## src/rtl/sha256_pkg.sv

```systemverilog
// Shared types, widths and the SHA-256 small-sigma functions used by the
// message schedule.
package sha256_pkg;

  localparam int WORD_W    = 32;
  localparam int BLOCK_W   = 512;
  localparam int WIN_DEPTH = 16;

  typedef logic [WORD_W-1:0] word_t;

  typedef enum logic {
    IDLE   = 1'b0,
    EXPAND = 1'b1
  } state_t;

  function automatic word_t rotr(input word_t x, input int unsigned n);
    return (x >> n) | (x << (WORD_W - n));
  endfunction

  function automatic word_t sha256_s0(input word_t x);
    return rotr(x, 7) ^ rotr(x, 18) ^ (x >> 3);
  endfunction

  function automatic word_t sha256_s1(input word_t x);
    return rotr(x, 17) ^ rotr(x, 19) ^ (x >> 10);
  endfunction

endpackage

```

## src/rtl/sha256_msg_expand.sv

```systemverilog
// Combinational next-word generator for the 16-word schedule window.
module sha256_msg_expand
  import sha256_pkg::*;
(
  input  word_t w14,
  input  word_t w9,
  input  word_t w1,
  input  word_t w0,
  output word_t w_new
);

  // W(t+16) = s1(W(t+14)) + W(t+9) + s0(W(t+1)) + W(t), wrapping at 32 bits
  always_comb begin
    w_new = sha256_s1(w14) + w9 + sha256_s0(w1) + w0;
  end

endmodule

```

## src/rtl/message_schedule.sv

```systemverilog
// SHA-256 message schedule: takes 512-bit padded blocks and streams
// W0..W(ROUNDS-1) one word per handshake using a 16-word sliding window.
// Optional MESSAGE_SCHEDULE_PREFETCH_EN adds a one-block prefetch buffer so
// consecutive blocks stream without a bubble.
//
// Handshakes: a transfer happens on a rising edge where valid and ready are
// both high and en is high. A source holding valid keeps its payload stable
// until the transfer; data_out* stay stable while data_out_valid & !ready.
module message_schedule
  import sha256_pkg::*;
#(
  parameter int ROUNDS = 64
) (
  input  logic                 clk,
  input  logic                 nrst,
  input  logic                 en,
  input  logic                 sync_rst,
  input  logic [BLOCK_W-1:0]   data_in,
  input  logic                 data_in_last,
  input  logic                 data_in_valid,
  output logic                 data_in_ready,
  output logic [WORD_W-1:0]    data_out,
  output logic [5:0]           data_out_index,
  output logic                 data_out_blk_end,
  output logic                 data_out_last,
  output logic                 data_out_valid,
  input  logic                 data_out_ready,
  output state_t               dbg_state
);

  localparam logic [5:0] LAST_T = 6'(ROUNDS - 1);

  state_t      state_q, state_d;
  word_t       win_q [WIN_DEPTH];
  word_t       win_d [WIN_DEPTH];
  logic [5:0]  t_q, t_d;
  logic        last_q, last_d;
  word_t       w_new;

  logic        in_fire;
  logic        out_fire;
  logic        end_fire;

`ifdef MESSAGE_SCHEDULE_PREFETCH_EN
  logic [BLOCK_W-1:0] buf_q, buf_d;
  logic               buf_last_q, buf_last_d;
  logic               buf_full_q, buf_full_d;
`endif

  assign in_fire  = en & data_in_valid & data_in_ready;
  assign out_fire = en & data_out_valid & data_out_ready;
  assign end_fire = out_fire & (t_q == LAST_T);

  sha256_msg_expand u_expand (
    .w14  (win_q[14]),
    .w9   (win_q[9]),
    .w1   (win_q[1]),
    .w0   (win_q[0]),
    .w_new(w_new)
  );

  // Output decode: every output is a function of registered state only
  always_comb begin
    data_out_valid   = (state_q == EXPAND);
    data_out         = win_q[0];
    data_out_index   = t_q;
    data_out_blk_end = (state_q == EXPAND) && (t_q == LAST_T);
    data_out_last    = (state_q == EXPAND) && (t_q == LAST_T) && last_q;
    dbg_state        = state_q;
`ifdef MESSAGE_SCHEDULE_PREFETCH_EN
    data_in_ready    = !buf_full_q;
`else
    data_in_ready    = (state_q == IDLE);
`endif
  end

  // Next-state: leave IDLE on a block, return only when no follow-on block exists
  always_comb begin
    state_d = state_q;
    case (state_q)
      IDLE: begin
        if (in_fire) state_d = EXPAND;
      end
      EXPAND: begin
        if (end_fire) begin
`ifdef MESSAGE_SCHEDULE_PREFETCH_EN
          if (!buf_full_q && !in_fire) state_d = IDLE;
`else
          state_d = IDLE;
`endif
        end
      end
      default: state_d = IDLE;
    endcase
  end

  // Window / counter / buffer datapath: load, shift-and-expand, or hold
  always_comb begin
    logic               load_now;
    logic [BLOCK_W-1:0] load_blk;
    logic               load_last;

    win_d     = win_q;
    t_d       = t_q;
    last_d    = last_q;
    load_now  = 1'b0;
    load_blk  = data_in;
    load_last = data_in_last;
`ifdef MESSAGE_SCHEDULE_PREFETCH_EN
    buf_d      = buf_q;
    buf_last_d = buf_last_q;
    buf_full_d = buf_full_q;
`endif

    if (state_q == IDLE) begin
      if (in_fire) load_now = 1'b1;
    end else if (out_fire) begin
      for (int k = 0; k < WIN_DEPTH - 1; k++) win_d[k] = win_q[k+1];
      win_d[WIN_DEPTH-1] = w_new;
      if (end_fire) begin
        t_d = 6'd0;
`ifdef MESSAGE_SCHEDULE_PREFETCH_EN
        if (buf_full_q) begin
          load_now   = 1'b1;
          load_blk   = buf_q;
          load_last  = buf_last_q;
          buf_full_d = 1'b0;
        end else if (in_fire) begin
          load_now = 1'b1;
        end
`endif
      end else begin
        t_d = t_q + 6'd1;
      end
    end

`ifdef MESSAGE_SCHEDULE_PREFETCH_EN
    // A block arriving mid-stream parks in the buffer; at the block end it goes straight to the window
    if (state_q == EXPAND && in_fire && !end_fire) begin
      buf_d      = data_in;
      buf_last_d = data_in_last;
      buf_full_d = 1'b1;
    end
`endif

    if (load_now) begin
      for (int k = 0; k < WIN_DEPTH; k++)
        win_d[k] = load_blk[BLOCK_W-1-WORD_W*k -: WORD_W];
      t_d    = 6'd0;
      last_d = load_last;
    end
  end

  // State register: async nrst, sync_rst has the same effect, en freezes everything
  always_ff @(posedge clk or negedge nrst) begin
    if (!nrst) begin
      state_q <= IDLE;
      t_q     <= 6'd0;
      last_q  <= 1'b0;
      for (int k = 0; k < WIN_DEPTH; k++) win_q[k] <= '0;
`ifdef MESSAGE_SCHEDULE_PREFETCH_EN
      buf_q      <= '0;
      buf_last_q <= 1'b0;
      buf_full_q <= 1'b0;
`endif
    end else if (sync_rst) begin
      state_q <= IDLE;
      t_q     <= 6'd0;
      last_q  <= 1'b0;
      for (int k = 0; k < WIN_DEPTH; k++) win_q[k] <= '0;
`ifdef MESSAGE_SCHEDULE_PREFETCH_EN
      buf_q      <= '0;
      buf_last_q <= 1'b0;
      buf_full_q <= 1'b0;
`endif
    end else if (en) begin
      state_q <= state_d;
      t_q     <= t_d;
      last_q  <= last_d;
      for (int k = 0; k < WIN_DEPTH; k++) win_q[k] <= win_d[k];
`ifdef MESSAGE_SCHEDULE_PREFETCH_EN
      buf_q      <= buf_d;
      buf_last_q <= buf_last_d;
      buf_full_q <= buf_full_d;
`endif
    end
  end

endmodule

```

## config.mk

```make
export PLATFORM = ihp-sg13g2
export DESIGN_NAME = message_schedule
export DESIGN_NICKNAME = d
export VERILOG_FILES = /design/src/rtl/sha256_pkg.sv /design/src/rtl/sha256_msg_expand.sv /design/src/rtl/message_schedule.sv
export SDC_FILE = /design/constraint.sdc
export NUM_CORES = 1
export LEC_CHECK = 0
export ABC_AREA = 1
export BUFFER_PORTS_ARGS = -buffer_cell sg13g2_buf_2
export CAP_MARGIN = 25
export CORE_MARGIN = 35
export CORE_UTILIZATION = 49
export DETAILED_ROUTE_END_ITERATION = 16
export GPL_TIMING_DRIVEN = 0
export PLACE_DENSITY = 0.77
export SYNTH_ARGS = -nofsm -noshare
export SYNTH_HDL_FRONTEND = slang
export SYNTH_SLANG_ARGS = --single-unit
export TNS_END_PERCENT = 1
```

## constraint.sdc

```tcl
create_clock -name clk -period 7 [get_ports clk]
set_input_delay 0.7 -clock clk [delete_from_list [all_inputs] [get_ports clk]]
set_output_delay 0.7 -clock clk [all_outputs]
set_load 0.1 [all_outputs]
```

==> results by group, run 1 <==
Outcome
  – Status: complete, but fails checks
  – Violated checks: fanout limit

Layout
  – Synth-to-Final Area Change: 21.5%
  – Layout Nets: 5544
  – Share of cells above drive strength 1: 0.148
  – Number of inserted diodes: 0
  – Most common library cell in the layout ignoring fill and taps: sg13g2_nor2_1
  – Filler cells: 5874
  – Filler-free cell count of the finished design: 5038
  – Core Util, Final: 0.606
  – Commonest cells after routing, fill and taps aside: sg13g2_nor2_1 (593), sg13g2_buf_1 (585), sg13g2_a21oi_1 (581), sg13g2_buf_2 (564), sg13g2_o21ai_1 (555)

Global routing
  – Metal4 Use GR: 0.00807
  – Pin count of the biggest net entering global routing: 17
  – Metal2 track utilization from global routing: 0.325
  – Global route hottest layer: Metal2
  – Antenna violations before repair: 2
  – Global-route wire length before repair: 244000 um
  – Number of global-route vias before repair: 29800
  – Metal3 routing resource usage after global routing: 0.217
  – GRT Overall Usage: 0.135
  – Total grt overflow: 0

Critical path
  – Element type at the critical path start: flip-flop
  – Worst setup path category: reg2reg
  – Worst stage delay on the critical path: 240 ps
  – Reg2Reg Depth: 43
  – Reg2Reg Capture Point: win_q[31]
  – Worst reg-to-reg setup slack: 3240 ps
  – Reg-to-Reg Start: win_q[458]
  – Start point of the critical path: win_q[458]
  – Worst EP arrival: 3990 ps
  – Crit Path Max Fanout: 4
  – Cell with the largest stage delay on the worst path: sg13g2_xnor2_1
  – Required arrival time at the worst endpoint: 7230 ps
  – Element type at the critical path end: flip-flop
  – Most used cell, CP: sg13g2_nand2_2

Floorplanning
  – Area enclosed by the die boundary: 163000 um2
  – Initial Utilization: 0.498
  – Die width: 404 um
  – Io pins: 562
  – Core region area: 110000 um2
  – Number of tap cells inserted: 0
  – Vertical extent of the die: 404 um
  – Num rows: 87

Clock network
  – Clock Tree Buf Depth: 3
  – Clock Sinks: 520
  – Clock insertion delay at the later pin of the skew report: 340 ps
  – TritonCTS clock tree: built
  – Root buffer cell: sg13g2_buf_16
  – Clock slew at reported path FFs: 30 ps
  – Number of buffers inserted for hold repair after clock tree synthesis: 0
  – Number of gates given a new drive strength after cts: 0
  – Number of buffers inserted during clock tree synthesis: 82
  – Total setup buffers inserted after CTS: 0
  – H-tree levels: 4

STA
  – Setup violations, final: 0
  – Setup Skew: 13.7 ps
  – Maximum clock rate: 266 MHz
  – Total count of max-transition violations in the final report: 0
  – Period minus WS final: 3760 ps
  – Setup repair after global routing missed its margin: false
  – Max-slew headroom at the worst pin: 0.838
  – Fin. Hold Viols: 0
  – Pins over their fanout limit: 1
  – Fin crit share: 0.537
  – Transition time at the pin with the least slew margin: 406 ps

Hold path
  – Min-delay src: data_out_index[2]
  – Path class of the lowest-slack min-delay path: reg2reg
  – Endpoint with the worst hold slack: data_out_index[2]
  – Worst hold stages: 2

Logic synthesis
  – Mux cell area share after synthesis: 0
  – Mean cell area of the mapped netlist: 13.4 um2
  – Syn Inst Count: 4065
  – Xor and xnor fraction of the mapped netlist area: 0.0627
  – Area of the mapped netlist: 54700 um2
  – Portion of the post-synthesis area used by sequential elements: 0.466
  – Post-Syn Nets: 4584
  – Flip-flop and latch count after synthesis: 520
  – Synth warnings: 1
  – Area fraction in compound gates after synthesis: 0.189
  – Largest family of logic cells by synthesized area: compound AO/OA/AOI/OAI gates
  – Area fraction in and, or, nand and nor cells after synthesis: 0.185
  – Synth cell types: 27

Power
  – Max IR drop VDD: 22.0 mV
  – Leakage power total: 3110 nW
  – Internal cell power: 7.60 mW
  – Share of total power in the clock network: 0.282
  – Proportion of total power due to net switching: 0.280
  – Net Sw Power: 2.95 mW
  – Part of the total power dissipated in sequential elements: 0.440
  – Combinational Power Share: 0.279
  – Power density normalized to cell area: 159 nW/um2

Route
  – Detailed-routing iteration count for the pre-antenna-repair pass: 5
  – First-iteration detailed-routing DRC count: 2627
  – Detail Route Antenna Nets: 0
  – Final WL: 178000 um
  – Total vias in the final route: 31400
  – DRC: 0
  – DR vias/cell: 6.22
  – Post-DR wirelength/cell: 35.2 um

Place
  – Count of buffers from port buffering: 561
  – Placed Cells incl. Taps: 4939
  – Detailed-placement wirelength estimate: 150000 um
  – Last weighted congestion value of the routability-driven placer: 0.606

Run
  – Max-capacitance violation count: 0
## sequential cells by signal (all words and copies together) (netlist names)
signal,count
win_q,480
data_out,32
data_out_index,6
data_out_valid,1
last_q,1
## critical path, delay by kind of cell, from the launching register on
kind / cells / cell delay [ps]
xor gates and xnor gates: 7 / 1180
buffers and inverters: 1 / 110
DFF: 1 / 170
and+or+nand+nor: 35 / 2170
## area by class of cell
cell class	count	area (um2)	area share
Inverter	553	3010	0.0453
Buffer	291	2300	0.0347
Multi-Input combinational cell	2701	23900	0.359
Timing Repair Buffer	876	7380	0.111
Clock buffer	97	4400	0.0662
Sequential cell	520	25500	0.383
## worst max path at each step
stage	cells past startpoint	to
global placement	1	win_q[148]
detailed placement	43	win_q[31]
finish	43	win_q[31]
CTS	40	win_q[29]
floorplan	43	win_q[31]
global route	38	win_q[29]
## routing by layer
metal,up-vias,routed length (um)
Metal2,14600,82900
Metal3,1584,79700
Metal4,37,14300
Metal1,15200,-
Metal5,-,629
## synth_stat cells
master / instances / area (um2)
sg13g2_a22oi_1: 2 / 21.7
sg13g2_nand2_2: 60 / 653
sg13g2_buf_1: 270 / 1960
sg13g2_and2_1: 2 / 18.1
sg13g2_nor2_1: 593 / 4300
sg13g2_a21oi_2: 1 / 14.5
sg13g2_buf_4: 12 / 174
sg13g2_nor3_1: 7 / 63.5
sg13g2_nand4_1: 1 / 10.9
sg13g2_xor2_1: 50 / 726
sg13g2_nor2b_2: 2 / 25.4
sg13g2_nor2_2: 1 / 10.9
sg13g2_o21ai_1: 555 / 5030
sg13g2_nand3_1: 39 / 354
sg13g2_buf_8: 6 / 142
sg13g2_a21oi_1: 581 / 5270
sg13g2_nand2_1: 546 / 3960
sg13g2_buf_2: 3 / 27.2
sg13g2_or2_1: 1 / 9.07
sg13g2_a21o_1: 1 / 12.7
sg13g2_xnor2_1: 186 / 2700
sg13g2_nand2b_2: 3 / 43.5
sg13g2_nand2b_1: 36 / 327
sg13g2_nor2b_1: 30 / 272
sg13g2_inv_1: 553 / 3010
sg13g2_dfrbpq_1: 520 / 25500
sg13g2_nand3b_1: 4 / 50.8
## metrics by stage
stage	hold slack, ps	cell area, um2	total power, mW	setup TNS (ps)	setup WS [ps]
floorplan	278	54700	6.68	0	3980
global placement	283	59800	7.47	-86960	-473
detailed placement	289	62000	7.51	0	3350
CTS	296	66400	10.5	0	3320
global route	306	66400	10.9	0	2950
finish	293	66400	10.6	0	3240
## power groups by stage
stage                     logic, mW  clock network (mW)  registers (mW)
after floorplan                2.05                   0            4.63
after global placement         2.72                   0            4.75
after detailed placement       2.84                   0            4.67
after CTS                      2.87                2.97            4.64
after global routing           3.20                3.07            4.66
final                          2.94                2.97            4.64
## logic make-up (layout without fill, tap and decap cells)
logic type / after synthesis / count (layout)
AO/OA/AOI/OAI: 1140 / 1140
AND/OR/NAND/NOR: 1325 / 1325
XOR/XNOR: 236 / 236
buffers and inverters: 844 / 1817
flip-flops: 520 / 520
(Power assumes the default switching activity.)
==> inputs of run 2 (changes only) <==
==> constraint.sdc (replaced) <==
create_clock -name clk -period 3.6 [get_ports clk]
set_input_delay 0.36 -clock clk [delete_from_list [all_inputs] [get_ports clk]]
set_output_delay 0.36 -clock clk [all_outputs]
set_load 0.1 [all_outputs]
==> results by group, run 2 (synthesis results as in run 1) <==
Place
  – Area post-placement: 62000 um2
  – Last weighted congestion value of the routability-driven placer: 0.606
  – Count of buffers from port buffering: 561
  – Detailed-placement wirelength estimate: 150000 um

Global routing
  – Total grt overflow: 0
  – Antenna violations before repair: 2
  – Number of global-route vias before repair: 29800
  – Global-route wire length before repair: 245000 um
  – GRT Overall Usage: 0.135
  – Pin count of the biggest net entering global routing: 17

Power
  – Proportion of total power due to net switching: 0.281
  – Total Power Consumption: 20.8 mW
  – Net Sw Power: 5.83 mW
  – Part of the total power dissipated in sequential elements: 0.435
  – Power density normalized to cell area: 311 nW/um2
  – Internal cell power: 14.9 mW
  – Share of total power in the clock network: 0.279
  – Combinational Power Share: 0.286
  – Leakage power total: 3090 nW
  – Max IR drop VDD: 35.7 mV

Critical path
  – Reg-to-Reg Start: win_q[52]
  – Crit Path Max Fanout: 5
  – Worst EP arrival: 3800 ps
  – Worst setup path category: reg2reg
  – Element type at the critical path start: flip-flop
  – Start point of the critical path: win_q[52]
  – Worst stage delay on the critical path: 190 ps
  – Most used cell, CP: sg13g2_nand2_2
  – Cell with the largest stage delay on the worst path: sg13g2_xnor2_1
  – Element type at the critical path end: flip-flop
  – Required arrival time at the worst endpoint: 3810 ps

Floorplanning
  – Die width: 404 um
  – Area enclosed by the die boundary: 163000 um2
  – Initial Utilization: 0.498
  – Vertical extent of the die: 404 um
  – Num rows: 87
  – Core region area: 110000 um2
  – Io pins: 562
  – Number of tap cells inserted: 0

Layout
  – Most common library cell in the layout ignoring fill and taps: sg13g2_buf_1
  – Biggest register: win_q
  – Layout Nets: 5586
  – Final instance area: 66800 um2
  – Max FFs per register: 480
  – Number of inserted diodes: 0
  – Synth-to-Final Area Change: 22.2%
  – Share of cells above drive strength 1: 0.149
  – Commonest cells after routing, fill and taps aside: sg13g2_buf_1 (621), sg13g2_nor2_1 (593), sg13g2_a21oi_1 (579), sg13g2_buf_2 (568), sg13g2_o21ai_1 (555)

STA
  – Max-slew headroom at the worst pin: 0.837
  – Setup violations, final: 0
  – Pins over their fanout limit: 1
  – Transition time at the pin with the least slew margin: 409 ps
  – Maximum clock rate: 279 MHz
  – Setup Skew: 13.5 ps
  – Fin crit share: 0.997
  – Fin. Hold Viols: 0
  – Total count of max-transition violations in the final report: 0
  – Setup repair after global routing missed its margin: true
  – Period minus WS final: 3590 ps

Route
  – Post-DR wirelength/cell: 35.1 um
  – First-iteration detailed-routing DRC count: 2797
  – DRC: 0
  – DR vias/cell: 6.21
  – Detailed-routing iteration count for the pre-antenna-repair pass: 5
  – Detail Route Antenna Nets: 0
  – Final WL: 178000 um
  – Total vias in the final route: 31500

Clock network
  – Clock slew at reported path FFs: 30 ps
  – Clock Tree Buf Depth: 3
  – Number of buffers inserted during clock tree synthesis: 82
  – Number of buffers inserted for hold repair after clock tree synthesis: 0
  – Root buffer cell: sg13g2_buf_16
  – TritonCTS clock tree: built
  – Clock Sinks: 520
  – Clock insertion delay at the later pin of the skew report: 340 ps
  – H-tree levels: 4

Run
  – Max-capacitance violation count: 0

Outcome
  – Violated checks: fanout limit
  – Status: complete, but fails checks

Hold path
  – Path class of the lowest-slack min-delay path: in2reg
  – Min-delay src: sync_rst
==> run 2: cell count changes in the layout (fill, tap and decap cells not counted) <==
cell and delta:
sg13g2_nand2_1 -2, sg13g2_dfrbpq_1 -1, sg13g2_buf_8 +2, sg13g2_dfrbpq_2 +1, sg13g2_a21oi_2 +2, sg13g2_buf_2 +4
sg13g2_nand2_2 +2, sg13g2_buf_1 +36, sg13g2_a21oi_1 -2
==> run 2: power by group through the flow <==
stage,logic [mW],registers [mW],clock network [mW]
finish,5.94,9.03,5.78
CTS,5.62,9.02,5.77
global route,6.44,9.06,5.98
global placement,5.29,9.23,0
detailed placement,5.53,9.08,0
floorplan,3.99,9.00,0
==> run 2: cell type report <==
| type | count | area, um2 |
|---|---|---|
| timing repair buffer | 919 | 7710 |
| fill | 5863 | 42900 |
| clock buffer | 97 | 4400 |
| multi-input combinational | 2701 | 23900 |
| buffer | 290 | 2310 |
| inverter | 553 | 3010 |
| sequential | 520 | 25500 |
==> run 2: critical path, delay by kind of cell, from the launching register on <==
family | cells | cell delay (ps)
flops | 1 | 170
buf+inv | 3 | 330
xor+xnor | 7 | 1040
simple gates | 34 | 1920
==> run 2: final timing paths <==
check	endpoint	slack [ps]	cells after the start
worst max-delay path	win_q[30]	10	44
worst min-delay path	data_out_valid	220	2
worst max register to register	win_q[30]	10	44
worst min register to register	data_out_index[2]	290	2
max in group asynchronous	data_out[29]	1870	7
min in group asynchronous	win_q[45]	710	3
==> run 2: metrics by stage <==
stage / worst slack [ps] / hold WS, ps / TNS (ps) / util / cells
final: 10.8 / 217 / 0 / 0.609 / 5080
after global routing: -242 / 178 / -1170 / 0.609 / 5080
after CTS: 5.82 / 186 / 0 / 0.606 / 5044
after detailed placement: -46.0 / 289 / -107 / 0.565 / 4939
after global placement: -3530 / 283 / -1647580 / 0.545 / 4626
after floorplan: 581 / 278 / 0 / - / 4065
==> run 2: layer usage <==
layer   track usage  routed length, um  up-vias
Metal3        0.217              79900     1619
Metal5      0.00121                616        -
Metal2        0.325              83000    14600
Metal1            -                  -    15200
Metal4      0.00807              14700       36
==> run 2: what timing repair did <==
| item | 4_1_cts | 5_1_grt |
|---|---|---|
| setup buffers | 8 | 35 |
| pin swaps | 3 | 26 |
| gates cloned | 0 | 0 |
| gates resized for setup | 0 | 8 |
| setup endpoints to repair | 4 | 10 |
==> inputs of run 3 (changes only) <==
--- a/config.mk
+++ b/config.mk
@@ -13,6 +13,7 @@
 export DETAILED_ROUTE_END_ITERATION = 16
 export GPL_TIMING_DRIVEN = 0
 export PLACE_DENSITY = 0.77
+export SETUP_SLACK_MARGIN = 0.4
 export SYNTH_ARGS = -nofsm -noshare
 export SYNTH_HDL_FRONTEND = slang
 export SYNTH_SLANG_ARGS = --single-unit
==> results by group, run 3 (synthesis results as in run 1) <==
Critical path
  – Worst reg-to-reg setup slack: -410 ps
  – Cell with the largest stage delay on the worst path: sg13g2_dfrbpq_2
  – Crit Path Max Fanout: 2
  – Element type at the critical path start: flip-flop
  – Reg2Reg Capture Point: win_q[3]
  – Worst stage delay on the critical path: 190 ps
  – Worst EP arrival: 4210 ps
  – Most used cell, CP: sg13g2_buf_1
  – Reg2Reg Depth: 44
  – Worst setup path category: reg2reg
  – Reg-to-Reg Start: win_q[458]
  – Element type at the critical path end: flip-flop
  – Required arrival time at the worst endpoint: 3800 ps

STA
  – Pins over their fanout limit: 1
  – Setup Skew: 31.0 ps
  – Maximum clock rate: 250 MHz
  – Final Worst Setup Slack: -407 ps
  – Period minus WS final: 4010 ps
  – Setup repair after global routing missed its margin: true
  – Setup violations, final: 9
  – Fin. Hold Viols: 0
  – Max-slew headroom at the worst pin: 0.833
  – Fin crit share: 1.11
  – Total count of max-transition violations in the final report: 0
  – Transition time at the pin with the least slew margin: 420 ps
  – Total negative slack: -1620 ps

Global routing
  – Number of global-route vias before repair: 30500
  – Pin count of the biggest net entering global routing: 17
  – Global-route wire length before repair: 250000 um
  – GRT Overall Usage: 0.138
  – Antenna violations before repair: 2
  – Total grt overflow: 0

Clock network
  – TritonCTS clock tree: built
  – Clock Sinks: 520
  – Clock insertion delay at the later pin of the skew report: 350 ps
  – Number of buffers inserted for hold repair after clock tree synthesis: 0
  – Clock slew at reported path FFs: 30 ps
  – Number of buffers inserted during clock tree synthesis: 82
  – Clock Tree Buf Depth: 3
  – H-tree levels: 4
  – Root buffer cell: sg13g2_buf_16

Hold path
  – Path class of the lowest-slack min-delay path: in2reg
  – Endpoint with the worst hold slack: data_out_valid
  – Min-delay src: sync_rst
  – Worst hold stages: 2

Route
  – Detailed-routing iteration count for the pre-antenna-repair pass: 5
  – DRC: 0
  – DR WL Metal4: 16300 um
  – Metal3 wire length: 80400 um
  – Final WL: 182000 um
  – Detail Route Antenna Nets: 0
  – Total vias in the final route: 32400
  – DR vias/cell: 6.23
  – Metal2 routed wirelength after detailed routing: 84400 um
  – First-iteration detailed-routing DRC count: 2928
  – Post-DR wirelength/cell: 34.9 um

Layout
  – Max FFs per register: 480
  – Number of inserted diodes: 0
  – Share of cells above drive strength 1: 0.152
  – Filler cells: 5752
  – Most common library cell in the layout ignoring fill and taps: sg13g2_buf_1
  – Biggest register: win_q
  – Filler-free cell count of the finished design: 5207
  – Synth-to-Final Area Change: 24.2%
  – Commonest cells after routing, fill and taps aside: sg13g2_buf_1 (723), sg13g2_nor2_1 (593), sg13g2_buf_2 (589), sg13g2_a21oi_1 (576), sg13g2_o21ai_1 (555)
  – Layout Nets: 5713

Floorplanning
  – Io pins: 562
  – Core region area: 110000 um2
  – Num rows: 87
  – Number of tap cells inserted: 0
  – Area enclosed by the die boundary: 163000 um2
  – Die width: 404 um
  – Initial Utilization: 0.498
  – Vertical extent of the die: 404 um

Place
  – Placed Cells incl. Taps: 4939
  – Last weighted congestion value of the routability-driven placer: 0.606
  – Count of buffers from port buffering: 561
  – Detailed-placement wirelength estimate: 150000 um
  – Worst slack at placement: -46.0 ps

Power
  – Power density normalized to cell area: 316 nW/um2
  – Total Power Consumption: 21.5 mW
  – Leakage power total: 3040 nW
  – Max IR drop VDD: 19.5 mV

Outcome
  – Status: complete, but fails checks
  – Violated checks: fanout limit, setup timing

Run
  – Max-capacitance violation count: 0
run 3: what timing repair did:
item                       in CTS  in global routing
gates resized for setup         6                 42
setup buffers                 155                 14
setup endpoints to repair      12                109
pin swaps                      20                 21
run 3: report_power, final:
part           internal, mW  switching [mW]  total, mW
Sequential             8.81           0.220       9.03
Combinational          2.59            4.07       6.66
Clock                  3.91            1.88       5.79
Total                  15.3            6.17       21.5
run 3: final cells by class:
| type | count | area, um2 | area share |
|---|---|---|---|
| clock buffer | 97 | 4400 | 0.0648 |
| multi-input combinational | 2701 | 23900 | 0.352 |
| sequential | 520 | 25500 | 0.375 |
| timing repair buffer | 1045 | 8730 | 0.129 |
| buffer | 291 | 2340 | 0.0345 |
| inverter | 553 | 3020 | 0.0444 |
run 3: per-stage QoR:
step	cell area, um2	util	hold WS, ps
finish	67900	0.619	218
global route	67900	0.619	139
CTS	67600	0.616	186
detailed placement	62000	0.565	289
global placement	59800	0.545	283
floorplan	54700	-	278
run 3: routing by layer:
layer / part of all wire / up-vias / GRT usage
Metal1: - / 15500 / -
Metal4: 0.090 / 46 / 0.00989
Metal2: 0.46 / 15000 / 0.332
Metal5: 0.0042 / - / 0.00121
Metal3: 0.44 / 1867 / 0.219
run 3: worst max path at each step:
stage | startpoint | to | slack (ps) | cells past startpoint
final | win_q[458] | win_q[3] | -410 | 44
after global routing | win_q[458] | win_q[3] | -630 | 44
after CTS | win_q[454] | win_q[3] | 130 | 44
after detailed placement | win_q[458] | win_q[31] | -50 | 43
after global placement | nrst | win_q[148] | -3530 | 1
after floorplan | win_q[458] | win_q[31] | 580 | 43
run 3: critical path: cells and delay by family, from the launching register on:
kind | cells | cell delay, ps
buffers and inverters | 33 | 2360
xor gates and xnor gates | 7 | 1060
DFF | 1 | 190
and+or+nand+nor | 2 | 130
AOI/OAI and AO/OA | 2 | 110
